===== config.mk =====
export PLATFORM = asap7
export DESIGN_NAME = i2s_tx
export DESIGN_NICKNAME = d
export VERILOG_FILES = /design/src/rtl/i2s_pkg.sv /design/src/rtl/i2s_bclk_gen.sv /design/src/rtl/i2s_tx.sv
export SDC_FILE = /design/constraint.sdc
export NUM_CORES = 1
export LEC_CHECK = 0
export BUFFER_PORTS_ARGS = -buffer_cell BUFx4_ASAP7_75t_R
export CAP_MARGIN = 20
export CORE_MARGIN = 3
export CORE_UTILIZATION = 50
export CORNER = WC
export DETAILED_ROUTE_END_ITERATION = 7
export PLACE_DENSITY = 0.71
export SYNTH_ARGS = -nofsm -noshare
export SYNTH_HDL_FRONTEND = slang
export SYNTH_SLANG_ARGS = --single-unit

===== constraint.sdc =====
# times in ps, capacitances in fF
create_clock -name clk -period 1095 [get_ports clk]
set_clock_uncertainty 10 [all_clocks]
set_input_delay 54.75 -clock clk [delete_from_list [all_inputs] [get_ports clk]]
set_output_delay 54.75 -clock clk [all_outputs]
set_load 1 [all_outputs]

===== src/rtl/i2s_pkg.sv =====
// i2s_pkg: shared I2S mode constants and counter sizing helper
package i2s_pkg;
  localparam int I2S_MODE_I2S = 0;
  localparam int I2S_MODE_LJ = 1;
  function automatic int cnt_w(input int n);
    return n > 1 ? $clog2(n) : 1;
  endfunction
endpackage


===== src/rtl/i2s_bclk_gen.sv =====
// i2s_bclk_gen: divides clk into BCLK and flags the cycle BCLK falls
module i2s_bclk_gen
  import i2s_pkg::*;
#(
  parameter int CLK_DIV = 4
) (
  input  logic clk,
  input  logic rst,
  output logic bclk,
  output logic fall_evt
);
  localparam int DW = cnt_w(CLK_DIV);
  logic [DW-1:0] div_cnt;
  logic wrap;
  assign wrap = div_cnt == DW'(CLK_DIV - 1);
  assign fall_evt = wrap && bclk;
  always_ff @(posedge clk) begin
    if (rst) begin
      div_cnt <= '0;
      bclk <= 1'b0;
    end else begin
      div_cnt <= wrap ? '0 : div_cnt + 1'b1;
      bclk <= bclk ^ wrap;
    end
  end
endmodule


===== src/rtl/i2s_tx.sv =====
// i2s_tx: stereo I2S / left-justified serializer with a one-pair holding buffer
module i2s_tx
  import i2s_pkg::*;
#(
  parameter int SAMPLE_WIDTH = 18,
  parameter int SLOT_WIDTH = 32,
  parameter int CLK_DIV = 4,
  parameter int MODE = 0
) (
  input  logic                    clk,
  input  logic                    rst,
  input  logic                    s_valid,
  output logic                    s_ready,
  input  logic [SAMPLE_WIDTH-1:0] s_left,
  input  logic [SAMPLE_WIDTH-1:0] s_right,
  output logic                    BCLK,
  output logic                    LRCLK,
  output logic                    SD,
  output logic                    underrun
);
  localparam int BW = cnt_w(2 * SLOT_WIDTH);
  localparam int PW = cnt_w(SLOT_WIDTH);
  localparam logic [BW-1:0] LAST = BW'(2 * SLOT_WIDTH - 1);
  localparam logic [BW-1:0] HALF = BW'(SLOT_WIDTH);
  if (CLK_DIV < 1) begin : g_bad_div
    $error("i2s_tx: CLK_DIV must be at least 1");
  end
  if (MODE != I2S_MODE_I2S && MODE != I2S_MODE_LJ) begin : g_bad_mode
    $error("i2s_tx: MODE must be 0 or 1");
  end
  if ((MODE == I2S_MODE_I2S && SAMPLE_WIDTH >= SLOT_WIDTH) ||
      (MODE == I2S_MODE_LJ && SAMPLE_WIDTH > SLOT_WIDTH)) begin : g_bad_width
    $error("i2s_tx: SAMPLE_WIDTH does not fit in SLOT_WIDTH");
  end
  logic fall_evt, load, hs, buf_full;
  logic [SAMPLE_WIDTH-1:0] buf_l, buf_r, sh_l, sh_r, ld_l, ld_r, smp, shifted;
  logic [BW-1:0] bit_cnt, nb;
  logic [PW-1:0] p;
  i2s_bclk_gen #(.CLK_DIV(CLK_DIV)) u_bclk (
    .clk(clk),
    .rst(rst),
    .bclk(BCLK),
    .fall_evt(fall_evt)
  );
  assign s_ready = !buf_full;
  assign hs = s_valid && s_ready && !rst;
  assign load = fall_evt && bit_cnt == LAST;
  // SD is computed from the post-load sample so the first slot bit is ready on the load edge
  always_comb begin
    nb = load ? '0 : bit_cnt + 1'b1;
    p = PW'(nb >= HALF ? nb - HALF : nb);
    ld_l = load ? (buf_full ? buf_l : '0) : sh_l;
    ld_r = load ? (buf_full ? buf_r : '0) : sh_r;
    smp = nb >= HALF ? ld_r : ld_l;
    shifted = MODE == I2S_MODE_LJ ? smp << p : (p == '0 ? '0 : smp << (p - 1'b1));
  end
  always_ff @(posedge clk) begin
    if (rst) begin
      bit_cnt <= LAST;
      LRCLK <= 1'b1;
      SD <= 1'b0;
      underrun <= 1'b0;
      buf_full <= 1'b0;
      buf_l <= '0;
      buf_r <= '0;
      sh_l <= '0;
      sh_r <= '0;
    end else begin
      underrun <= load && !buf_full;
      buf_full <= hs || (buf_full && !load);
      if (hs) begin
        buf_l <= s_left;
        buf_r <= s_right;
      end
      if (fall_evt) begin
        bit_cnt <= nb;
        LRCLK <= nb >= HALF;
        SD <= shifted[SAMPLE_WIDTH-1];
        sh_l <= ld_l;
        sh_r <= ld_r;
      end
    end
  end
endmodule


* Yosys cells after proc, flatten, opt, wreduce, memory -nomap -nowiden
Cells that the tools add are included.
** Cells by class
- Add/sub/neg operators :: 4
- $lt $le $gt $ge :: 1
- Equality and inequality tests :: 2
- Shift operators :: 1
- Multiplexer cells :: 8
- Bitwise logic cells :: 1
- Reduce and logical (&&, ||, !) cells :: 12
** Operator list (number)
- $mux W18 :: 6
- $shl A18 B5 Y18 :: 1
- $sub A5 B1 Y5 const B :: 2
- $add A6 B1 Y6 const B :: 1
- $eq A6 B6 Y1 const B :: 1
- $ge A6 B6 Y1 const B :: 1
- $logic_and A1 B1 Y1 :: 6
- $mux W6 :: 1
- $logic_not A5 Y1 :: 1
- $mux W5 :: 1
- $logic_not A1 Y1 :: 3
- $add A2 B1 Y2 const B :: 1
- $eq A2 B2 Y1 const B :: 1
- $reduce_or A2 Y1 :: 1
- $logic_or A1 B1 Y1 :: 1
- $xor A1 B1 Y1 :: 1
** Storage, ports and cells
- Flip-flop bits (word level) :: 85
- Input port bits :: 39
- Output and inout bits :: 5
- Word-level logic and storage cells :: 40

* Longest topological paths before layout
Gate-level depths: netlist (run 1).
- Depth after elaboration :: 9
- Depth in mapped cells :: 10
- Mapped depth without buffers :: 7

* By module
From an unflattened synthesis (run 1), not the netlist that was laid out.
** Unflattened totals
- Cells, all modules :: 440
- Area, all modules :: 57.897 µm²
** By module, submodules not included
- i2s_tx :: instances 1, cells each 428, area each 56.235 µm², sequential area each 23.620 µm²
- i2s_bclk_gen :: instances 1, cells each 12, area each 1.662 µm², sequential area each 0.875 µm²

* Worst setup path after synthesis (run 1)
Ideal clock, no wire load.
- Kind :: register to register
- Start point :: register bit_cnt[3]
- End point :: register SD
- Library setup time :: 29.4 ps
- Data arrival time :: 522.2 ps
- Data required time :: 1055.6 ps
- Setup slack :: 533.3 ps
- Stages on the path, launching flop included :: 10
- Buffers on the path :: 2
- Period minus slack after synthesis :: 561.7 ps
- Path through :: DFFHQNx1 -> BUFx6f -> OR5x1 -> BUFx6f -> OR4x1 -> OA211x2 -> OR5x1 -> OAI21x1 -> AO221x1 -> AO221x2
** Between the ends
- Cells in the longest elaborated chain, start to end :: 8
- Elaborated cells between the ends (all ways) :: 14
- Classes of those cells :: 3 x add/sub; 1 x order compare; 1 x eq/ne; 1 x shift; 6 x mux; 2 x reduce/logical
** Ends and longest elaborated chain
- start: declaration :: RTL line i2s_tx.sv:37 : logic [BW-1:0] bit_cnt, nb;
- start signal: assignment :: RTL line i2s_tx.sv:76 : bit_cnt <= nb;
- parallel branches: the longest is 7 deep, another holds $add A6 B1 Y6
- $mux W18 * :: RTL line i2s_tx.sv:55 : shifted = MODE == I2S_MODE_LJ ? smp << p : (p == '0 ? '0 : smp << (p - 1'b1));
- end signal: assignment :: RTL line i2s_tx.sv:78 : SD <= shifted[SAMPLE_WIDTH-1];
- end: declaration :: RTL line i2s_tx.sv:18 : output logic SD,
Every way passes the cells marked *.
A chain may end at the register's enable or synchronous reset.

==> flow_metrics.py, run 1 <==
metrics = {
    "synthesis": {
        "synth_most_common_cell": "DFFHQNx1",
        "synthSimpleGateAreaFrac_pct": 19.7,
        "synth_area_leader_cell": "DFFHQNx1",
        "synth_warnings": 1,
        "synth.avg_cell_area_um2": 0.131,
        "async_flop_share_pct": 0,
        "synth-xor-area-share_pct": 1.43,
        "synth_seq_cells": 84,
        "syn_nets": 476,
        "syn_inst": 437,
        "synth_flop_cell": "DFFHQNx1",
        "synthTopCellsByCount": "84 x DFFHQNx1, 53 x AO21x1, 48 x INVx1",
        "yosys-top-cells-area": "DFFHQNx1 43%, AO21x1 8.1%, OR3x1 7.0%, OA21x2 6.4%, AOI211x1 5.5%",
        "yosysSeqAreaShare_pct": 42.9,
        "syn_area_um2": 57.1,
        "yosysUniqueCellTypes": 29,
        "synth_adder_area_share_pct": 0,
        "yosys.area.top_type_share_pct": 42.9,
        "synth-compound-area-share_pct": 26.9,
        "synth_comb_area_leader": "compound AO/OA/AOI/OAI gates",
    },
    "floorplanning": {
        "die_h_um": 16.7,
        "die_area_um2": 278,
        "ios": 44,
        "rows": 38,
        "initial_core_util_pct": 52.3,
        "fp.dieW_um": 16.7,
        "fp.coreArea_um2": 109,
    },
    "global_route": {
        "grt_usage_pct": 4.74,
        "grt_overflow": 0,
        "grt_first_pass_wirelength_um": 1740,
        "grt_pass1_vias": 3633,
        "grt_max_degree": 53,
    },
    "sta": {
        "min_period_ps": 752,
        "fmaxAchievable_ghz": 1.33,
        "fin_crit_sh_pct": 68.7,
        "finalHoldViolations": 0,
        "fin_tns_setup_ps": 0,
        "worstMarginPinSlew_ps": 260,
        "final-setup-viol-count": 0,
        "slew_viol_final": 0,
        "setup_ws_ps": 343,
        "slew_headroom_pct": 18.7,
        "worst_hold_slack_ps": 15.2,
        "rsz0062_at_grt": "false",
    },
    "cells_and_area": {
        "layout-area-overhead-vs-synth_pct": 15.2,
        "utilization_pct": 60.3,
        "final_layout_size_suffix_gt1_share_pct": 34.1,
        "n_antenna_cell": 0,
        "nets": 532,
    },
    "clocking": {
        "cts_tree": "done",
        "cts-root-buf": "BUFx4",
        "cts_buffer_depth": 2,
        "cts_buffers": 9,
        "cts_setup_buffers": 0,
        "clk_pin_slew_ps": 40,
        "clock_latency_ps": 94,
        "htreeDepth": 3,
        "cts_num_sinks": 84,
    },
    "power": {
        "leakagePower_nw": 861,
        "ir_worst_vdd_v": 0.00127,
        "powerDensity_nw_per_um2": 2200,
    },
    "place": {
        "post-place-ws_ps": 355,
        "portBuffers": 43,
        "place_congestion": 0.547,
        "hpwl_um": 791,
    },
    "routing": {
        "vias_per_cell": 6.70,
        "post-route-drc-count": 0,
        "wl_um": 1100,
        "routed.top_layer": "M5",
        "post_drt_wl_per_cell_um": 1.92,
        "route.m4.wl_um": 110,
        "wl_m2_um": 437,
        "vias": 3843,
        "dr.pass1.iters": 3,
        "dr.first_iter.drc_count": 132,
        "ant_nets": 0,
        "wl_m3_um": 497,
    },
    "worst_setup_path": {
        "cp-start-kind": "flop",
        "cp.arrival_ps": 833,
        "end_kind": "flop",
        "critPathMaxFanout": 23,
        "critical_path_class": "reg2reg",
        "cp.required_ps": 1175,
    },
    "job": {
        "cap_viol_max_count": 0,
    },
    "run_status": {
        "status": "finished clean",
    },
    "hold_path": {
        "hold_path_class": "in2reg",
    },
}
[area by class of cell]
type | count | area, um2
Inverter | 48 | 2.10
Tap cell | 76 | 2.22
Timing Repair Buffer | 85 | 7.49
Fill cell | 537 | 43.3
Multi-Input combinational cell | 265 | 27.4
Clock buffer | 13 | 1.79
Clock inverter | 3 | 0.277
Sequential cell | 84 | 24.5
[layout by cell type, fill, tap and decap left out, drive strengths merged, types with 13 or more instances in the layout]
master,instances
BUF,98
DFFHQN,84
AO21,53
INV,51
OR3,46
OA21,36
NOR2,23
AOI211,18
AND3,14
OR4,13
[worst paths after layout]
check | start | endpoint | slack [ps] | cells after the start
setup / recovery | LRCLK$_SDFFE_PP1P_ | SD$_SDFFE_PP0P_ | 343 | 9
hold / removal | s_left[0] | buf_l[0]$_SDFFE_PP0P_ | 15 | 3
setup reg to reg | LRCLK$_SDFFE_PP1P_ | SD$_SDFFE_PP0P_ | 343 | 9
hold reg to reg | sh_r[13]$_SDFFE_PP0P_ | sh_r[13]$_SDFFE_PP0P_ | 77 | 1
[worst max-delay path, stage by stage (launching register included)]
cell,delay (ps)
DFFHQNx1,128
OR4x1,69
BUFx2,73
NOR2x1,127
BUFx2,108
OA21x2,58
AOI21x1,15
OA211x2,51
AO221x1,47
AO221x2,53
[flip-flops by register name, indices dropped and copies added, names as in the netlist]
name	cells
buf_r	18
underrun	1
sh_l	18
buf_full	1
bit_cnt	5
buf_l	18
LRCLK	1
u_bclk.bclk	1
sh_r	18
u_bclk.div_cnt	2
SD	1
[metrics by stage]
step	total power, W	cells	cell area [um2]
after global placement	0.0000957	522	61.1
final	0.000145	574	65.8
after global routing	0.000148	574	65.8
after detailed placement	0.0000958	522	61.1
after CTS	0.000145	574	65.8
after floorplan	0.0000922	437	57.1
[cells by family (layout without fill, tap and decap cells)]
logic type / after synthesis / after routing
AO/OA/AOI/OAI: 138 / 138
XOR/XNOR: 5 / 5
buffers and inverters: 88 / 149
flip-flops: 84 / 84
AND/OR/NAND/NOR: 122 / 122
[power breakdown]
| group | switching, W | internal [W] | total (W) | leakage, nW |
|---|---|---|---|---|
| registers | 0.00000259 | 0.0000751 | 0.0000779 | 226 |
| logic | 0.00000706 | 0.00000901 | 0.0000167 | 599 |
| clock network | 0.0000249 | 0.0000255 | 0.0000505 | 37.4 |
| total | 0.0000345 | 0.000110 | 0.000145 | 861 |
[routing by layer]
layer  track usage (%)  up-vias
M1                   -     1611
M2                10.3     2017
M3                8.50      174
M4                2.34       41
M5                2.18        0
M6                   0        0
M7                   0        -
[timing repair]
action | in CTS | in global routing
hold endpoints to repair | 36 | 0
hold buffers | 36 | 0
gates resized for setup | 0 | 0
Note: power is estimated with default switching activity, not from simulation.
==> run 2, diff against run 1 <==
==> constraint.sdc (replaced) <==
# times in ps, capacitances in fF
create_clock -name clk -period 780 [get_ports clk]
set_clock_uncertainty 10 [all_clocks]
set_input_delay 39 -clock clk [delete_from_list [all_inputs] [get_ports clk]]
set_output_delay 39 -clock clk [all_outputs]
set_load 1 [all_outputs]
==> run 2 against run 1 <==
  * Clock power grew 65%
  * First-iteration DRC count is 27% higher
  * Non-clock buffer count increased by 41
  * Sequential share of layout area shrank 1.8 points
  * Hold slack better by 3.4 ps
  * Global-route usage up 0.19 points
  * Flip-flop and latch count unchanged
  * Via count grew 6.1%
  * Sequential power increased by 40%
  * Highest routed layer unchanged
==> flow_metrics.py, run 2 (synthesized netlist as in run 1, its figures left out) <==
metrics = {
    "sta": {
        "slew_headroom_pct": 27.7,
        "slew_viol_final": 0,
        "worstMarginPinSlew_ps": 231,
        "rsz0062_at_grt": "false",
        "fmaxAchievable_ghz": 1.57,
        "fin_tns_setup_ps": 0,
        "fin_crit_sh_pct": 81.6,
        "min_period_ps": 636,
        "finalHoldViolations": 0,
        "final-setup-viol-count": 0,
    },
    "place": {
        "place_area_um2": 61.5,
        "place_congestion": 0.581,
        "hpwl_um": 809,
        "portBuffers": 43,
    },
    "cells_and_area": {
        "nets": 573,
        "layout-area-overhead-vs-synth_pct": 21.2,
        "fillers": 537,
        "multi_input_comb_area_um2": 27.4,
        "layout_common_cells": "83 x DFFHQNx1, 82 x BUFx2, 53 x AO21x1",
        "final_layout_size_suffix_gt1_share_pct": 39.1,
        "stdcell_area_um2": 69.2,
        "n_antenna_cell": 0,
        "final_common_cell": "DFFHQNx1",
        "regArea_um2": 24.5,
    },
    "clocking": {
        "clk_pin_slew_ps": 40,
        "cts-root-buf": "BUFx4",
        "cts_num_sinks": 84,
        "cts_tree": "done",
        "htreeDepth": 3,
        "cts_buffer_depth": 2,
        "cts_buffers": 9,
        "clock_latency_ps": 94,
    },
    "global_route": {
        "grt_usage_pct": 4.93,
        "grt_pass1_vias": 3778,
        "grt_first_pass_wirelength_um": 1820,
        "grt_max_degree": 48,
        "grt_overflow": 0,
    },
    "routing": {
        "ant_nets": 0,
        "post-route-drc-count": 0,
        "dr.first_iter.drc_count": 167,
        "post_drt_wl_per_cell_um": 1.88,
        "vias": 4076,
        "vias_per_cell": 6.63,
        "dr.pass1.iters": 3,
        "wl_um": 1150,
    },
    "worst_setup_path": {
        "startpoint": "bit_cnt[3]$_SDFFE_PP1P_",
        "slowest_stage": "DFFHQNx1",
        "cp.arrival_ps": 700,
        "critical_path_class": "reg2reg",
        "r2r_end": "SD$_SDFFE_PP0P_",
        "path_buf_inv": 1,
        "reg2reg_slack_ps": 144,
        "critPathCapture": "SD$_SDFFE_PP0P_",
        "r2r-start": "bit_cnt[3]$_SDFFE_PP1P_",
        "crit_top_cell": "OR5x1",
        "path_depth": 8,
        "crit_family": "simple AND/OR/NAND/NOR gates",
        "path_cells": "OR5x1 > BUFx2 > OR4x1 > OA211x2 > OR5x1 > OAI21x1 > AO221x1 > AO221x2",
        "r2r_cells": 8,
        "cp.required_ps": 844,
        "worst_path_largest_cell_delay_ps": 127,
        "critPathMaxFanout": 11,
        "cp-start-kind": "flop",
        "end_kind": "flop",
    },
    "floorplanning": {
        "fp.coreArea_um2": 109,
        "rows": 38,
        "initial_core_util_pct": 52.3,
        "fp.dieW_um": 16.7,
        "die_area_um2": 278,
        "die_h_um": 16.7,
        "ios": 44,
    },
    "power": {
        "powerDensity_nw_per_um2": 3160,
        "leakagePower_nw": 916,
        "ir_worst_vdd_v": 0.00129,
    },
    "hold_path": {
        "hold_depth": 2,
        "hold_path_class": "in2reg",
    },
    "run_status": {
        "status": "finished clean",
    },
    "job": {
        "cap_viol_max_count": 0,
    },
}
run 2: cell count changes in the layout (fill, tap and decap cells not counted), sizes merged:
cell	previous run	this run
BUF	98	139
run 2: worst min-delay path by stage:
stage | to | from
final | sh_r[6]$_SDFFE_PP0P_ | rst
after global routing | sh_r[2]$_SDFFE_PP0P_ | rst
after CTS | buf_r[7]$_SDFFE_PP0P_ | s_right[7]
after detailed placement | sh_r[5]$_SDFFE_PP0P_ | sh_r[5]$_SDFFE_PP0P_
after global placement | sh_r[8]$_SDFFE_PP0P_ | sh_r[8]$_SDFFE_PP0P_
after floorplan | buf_l[0]$_SDFFE_PP0P_ | s_left[0]
run 2: area by class of cell:
type | count | area share (%)
multi-input combinational | 265 | 39.6
tap | 76 | 3.20
inverter | 48 | 3.03
sequential | 84 | 35.4
clock inverter | 3 | 0.484
timing repair buffer | 126 | 15.1
clock buffer | 13 | 3.18
run 2: metrics by stage:
stage	worst slack, ps	instances	utilization, %	total power [W]	hold slack [ps]
global placement	154	527	56.3	0.000134	75.1
finish	144	615	63.4	0.000219	18.6
global route	128	615	63.4	0.000224	16.0
floorplan	218	437	-	0.000129	41.7
CTS	146	614	63.4	0.000219	0.184
detailed placement	151	527	56.3	0.000135	74.6
run 2: metal layers:
metal	share of wire, %	vias to the layer above	track usage [%]	routed length, um
M5	4.3	0	2.00	50
M6	0	0	0	0
M7	0	-	0	0
M4	9.7	37	2.30	112
M3	46	176	9.18	532
M1	-	1694	-	-
M2	40	2169	10.6	458
run 2: power by group:
group          switching (W)  internal [W]
registers         0.00000367      0.000105
logic              0.0000107     0.0000145
clock network      0.0000364     0.0000470
run 2: what timing repair did:
item,CTS,global route
setup buffers,0,0
endpoints found under the hold margin,36,1
resized for setup,0,0
hold buffers,71,1
==> run 3, diff against run 2 <==
--- a/config.mk
+++ b/config.mk
@@ -11,7 +11,7 @@
 export CORE_UTILIZATION = 50
 export CORNER = WC
 export DETAILED_ROUTE_END_ITERATION = 7
-export PLACE_DENSITY = 0.71
+export PLACE_DENSITY = 0.74
 export SYNTH_ARGS = -nofsm -noshare
 export SYNTH_HDL_FRONTEND = slang
 export SYNTH_SLANG_ARGS = --single-unit
==> constraint.sdc (replaced) <==
# times in ps, capacitances in fF
create_clock -name clk -period 560 [get_ports clk]
set_clock_uncertainty 10 [all_clocks]
set_input_delay 28 -clock clk [delete_from_list [all_inputs] [get_ports clk]]
set_output_delay 28 -clock clk [all_outputs]
set_load 1 [all_outputs]
==> run 3 against run 2 <==
  * Critical path depth unchanged
  * Sequential power increased by 39%
  * Register-to-register slack worse by 130 ps
  * Routed wire length increased by 3.9%
  * Clock-buffer cell count down 1
  * Cell count grew 3.7%
  * Critical endpoint unchanged
  * Largest cell class unchanged
==> flow_metrics.py, run 3 (synthesized netlist as in run 1, its figures left out) <==
metrics = {
    "floorplanning": {
        "fp.coreArea_um2": 109,
        "die_h_um": 16.7,
        "die_area_um2": 278,
        "fp.dieW_um": 16.7,
        "initial_core_util_pct": 52.3,
        "ios": 44,
        "rows": 38,
    },
    "clocking": {
        "cts_buffer_depth": 2,
        "cts_tree": "done",
        "cts-root-buf": "BUFx4",
        "htreeDepth": 3,
        "clock_latency_ps": 95,
        "clk_pin_slew_ps": 43,
        "cts_buffers": 9,
        "cts_num_sinks": 84,
    },
    "routing": {
        "dr.first_iter.drc_count": 125,
        "dr.pass1.iters": 4,
        "post-route-drc-count": 0,
        "vias": 4174,
        "vias_per_cell": 6.54,
        "wl_um": 1200,
        "ant_nets": 0,
        "post_drt_wl_per_cell_um": 1.88,
    },
    "cells_and_area": {
        "final_layout_size_suffix_gt1_share_pct": 41.8,
        "nets": 596,
        "layout-area-overhead-vs-synth_pct": 24.7,
        "layout_common_cells": "100 x BUFx2, 83 x DFFHQNx1, 53 x AO21x1",
        "final_common_cell": "BUFx2",
        "multi_input_comb_area_um2": 27.4,
        "regArea_um2": 24.5,
        "n_antenna_cell": 0,
        "fillers": 519,
    },
    "sta": {
        "fin_crit_sh_pct": 97.9,
        "final-setup-viol-count": 0,
        "min_period_ps": 548,
        "fin_tns_setup_ps": 0,
        "finalHoldViolations": 0,
        "worst_hold_slack_ps": 13.6,
        "slew_viol_final": 0,
        "rsz0062_at_grt": "false",
        "fmaxAchievable_ghz": 1.82,
        "slew_headroom_pct": 28.0,
        "worstMarginPinSlew_ps": 231,
    },
    "worst_setup_path": {
        "cp.required_ps": 629,
        "critical_path_class": "reg2reg",
        "cp-start-kind": "flop",
        "cp.arrival_ps": 617,
        "critPathMaxFanout": 10,
        "end_kind": "flop",
    },
    "global_route": {
        "grt_usage_pct": 5.09,
        "grt_pass1_vias": 3919,
        "grt_overflow": 0,
        "grt_max_degree": 54,
        "grt_first_pass_wirelength_um": 1870,
    },
    "power": {
        "ir_worst_vdd_v": 0.00188,
        "powerDensity_nw_per_um2": 4170,
        "leakagePower_nw": 965,
    },
    "place": {
        "portBuffers": 43,
        "hpwl_um": 826,
        "place_congestion": 0.581,
    },
    "run_status": {
        "status": "finished clean",
    },
    "hold_path": {
        "hold_path_class": "in2reg",
    },
    "job": {
        "cap_viol_max_count": 0,
    },
}
run 3: cell types whose count changed in the layout (fill, tap and decap cells not counted), moves of 2 or more:
cell    before  now
BUFx2       82  100
BUFx10       2    0
BUFx6f       0    4
BUFx3        1    3
run 3: critical path, stage by stage, from the launching register on:
cell and delay, ps:
DFFHQNx1 86, OR5x2 121, BUFx6f 49, OR4x1 63
OA211x2 60, OA21x2 37, OA31x2 42, AOI211x1 20
AO221x2 42
run 3: timing repair:
action                                  CTS  global route
setup buffers                             0             1
resized for setup                         1             0
pin swaps                                 0             1
hold buffers                             77             0
endpoints found under the setup margin    1             1
endpoints found under the hold margin    50             0
run 3: worst paths after layout:
path,cells past startpoint,endpoint,startpoint,slack [ps]
worst max register to register,8,SD$_SDFFE_PP0P_,bit_cnt[4]$_SDFFE_PP1P_,12
worst min-delay path,4,buf_r[13]$_SDFFE_PP0P_,s_right[13],14
worst max-delay path,8,SD$_SDFFE_PP0P_,bit_cnt[4]$_SDFFE_PP1P_,12
worst min register to register,1,sh_r[5]$_SDFFE_PP0P_,sh_r[5]$_SDFFE_PP0P_,75
run 3: layout make-up:
type / count / area share [%]
Clock buffer: 12 / 2.62
Timing Repair Buffer: 149 / 17.5
Multi-Input combinational cell: 265 / 38.5
Tap cell: 76 / 3.11
Inverter: 48 / 2.95
Sequential cell: 84 / 34.4
Clock inverter: 4 / 0.860
run 3: power by group:
group          switching (W)  internal, W
Combinational      0.0000159    0.0000216
Sequential        0.00000454     0.000147
Clock              0.0000517    0.0000557
Total              0.0000722     0.000224
run 3: metal layers:
metal	track usage [%]	vias to the layer above	wire [um]
M1	-	1739	-
M2	10.8	2191	446
M3	9.25	196	552
M4	2.34	46	123
M5	2.60	2	76
M6	0	0	0
M7	0	-	0
run 3: through the flow:
stage               std cells  setup WS [ps]  area, um2  power (W)  util (%)
finish                    638           12.0       71.2   0.000297      65.2
global route              638         0.0690       71.2   0.000304      65.2
CTS                       637           9.58       71.1   0.000297      65.2
detailed placement        544           6.69       63.0   0.000188      57.7
global placement          544           10.2       63.0   0.000188      57.7
floorplan                 437           5.78       57.1   0.000180         -
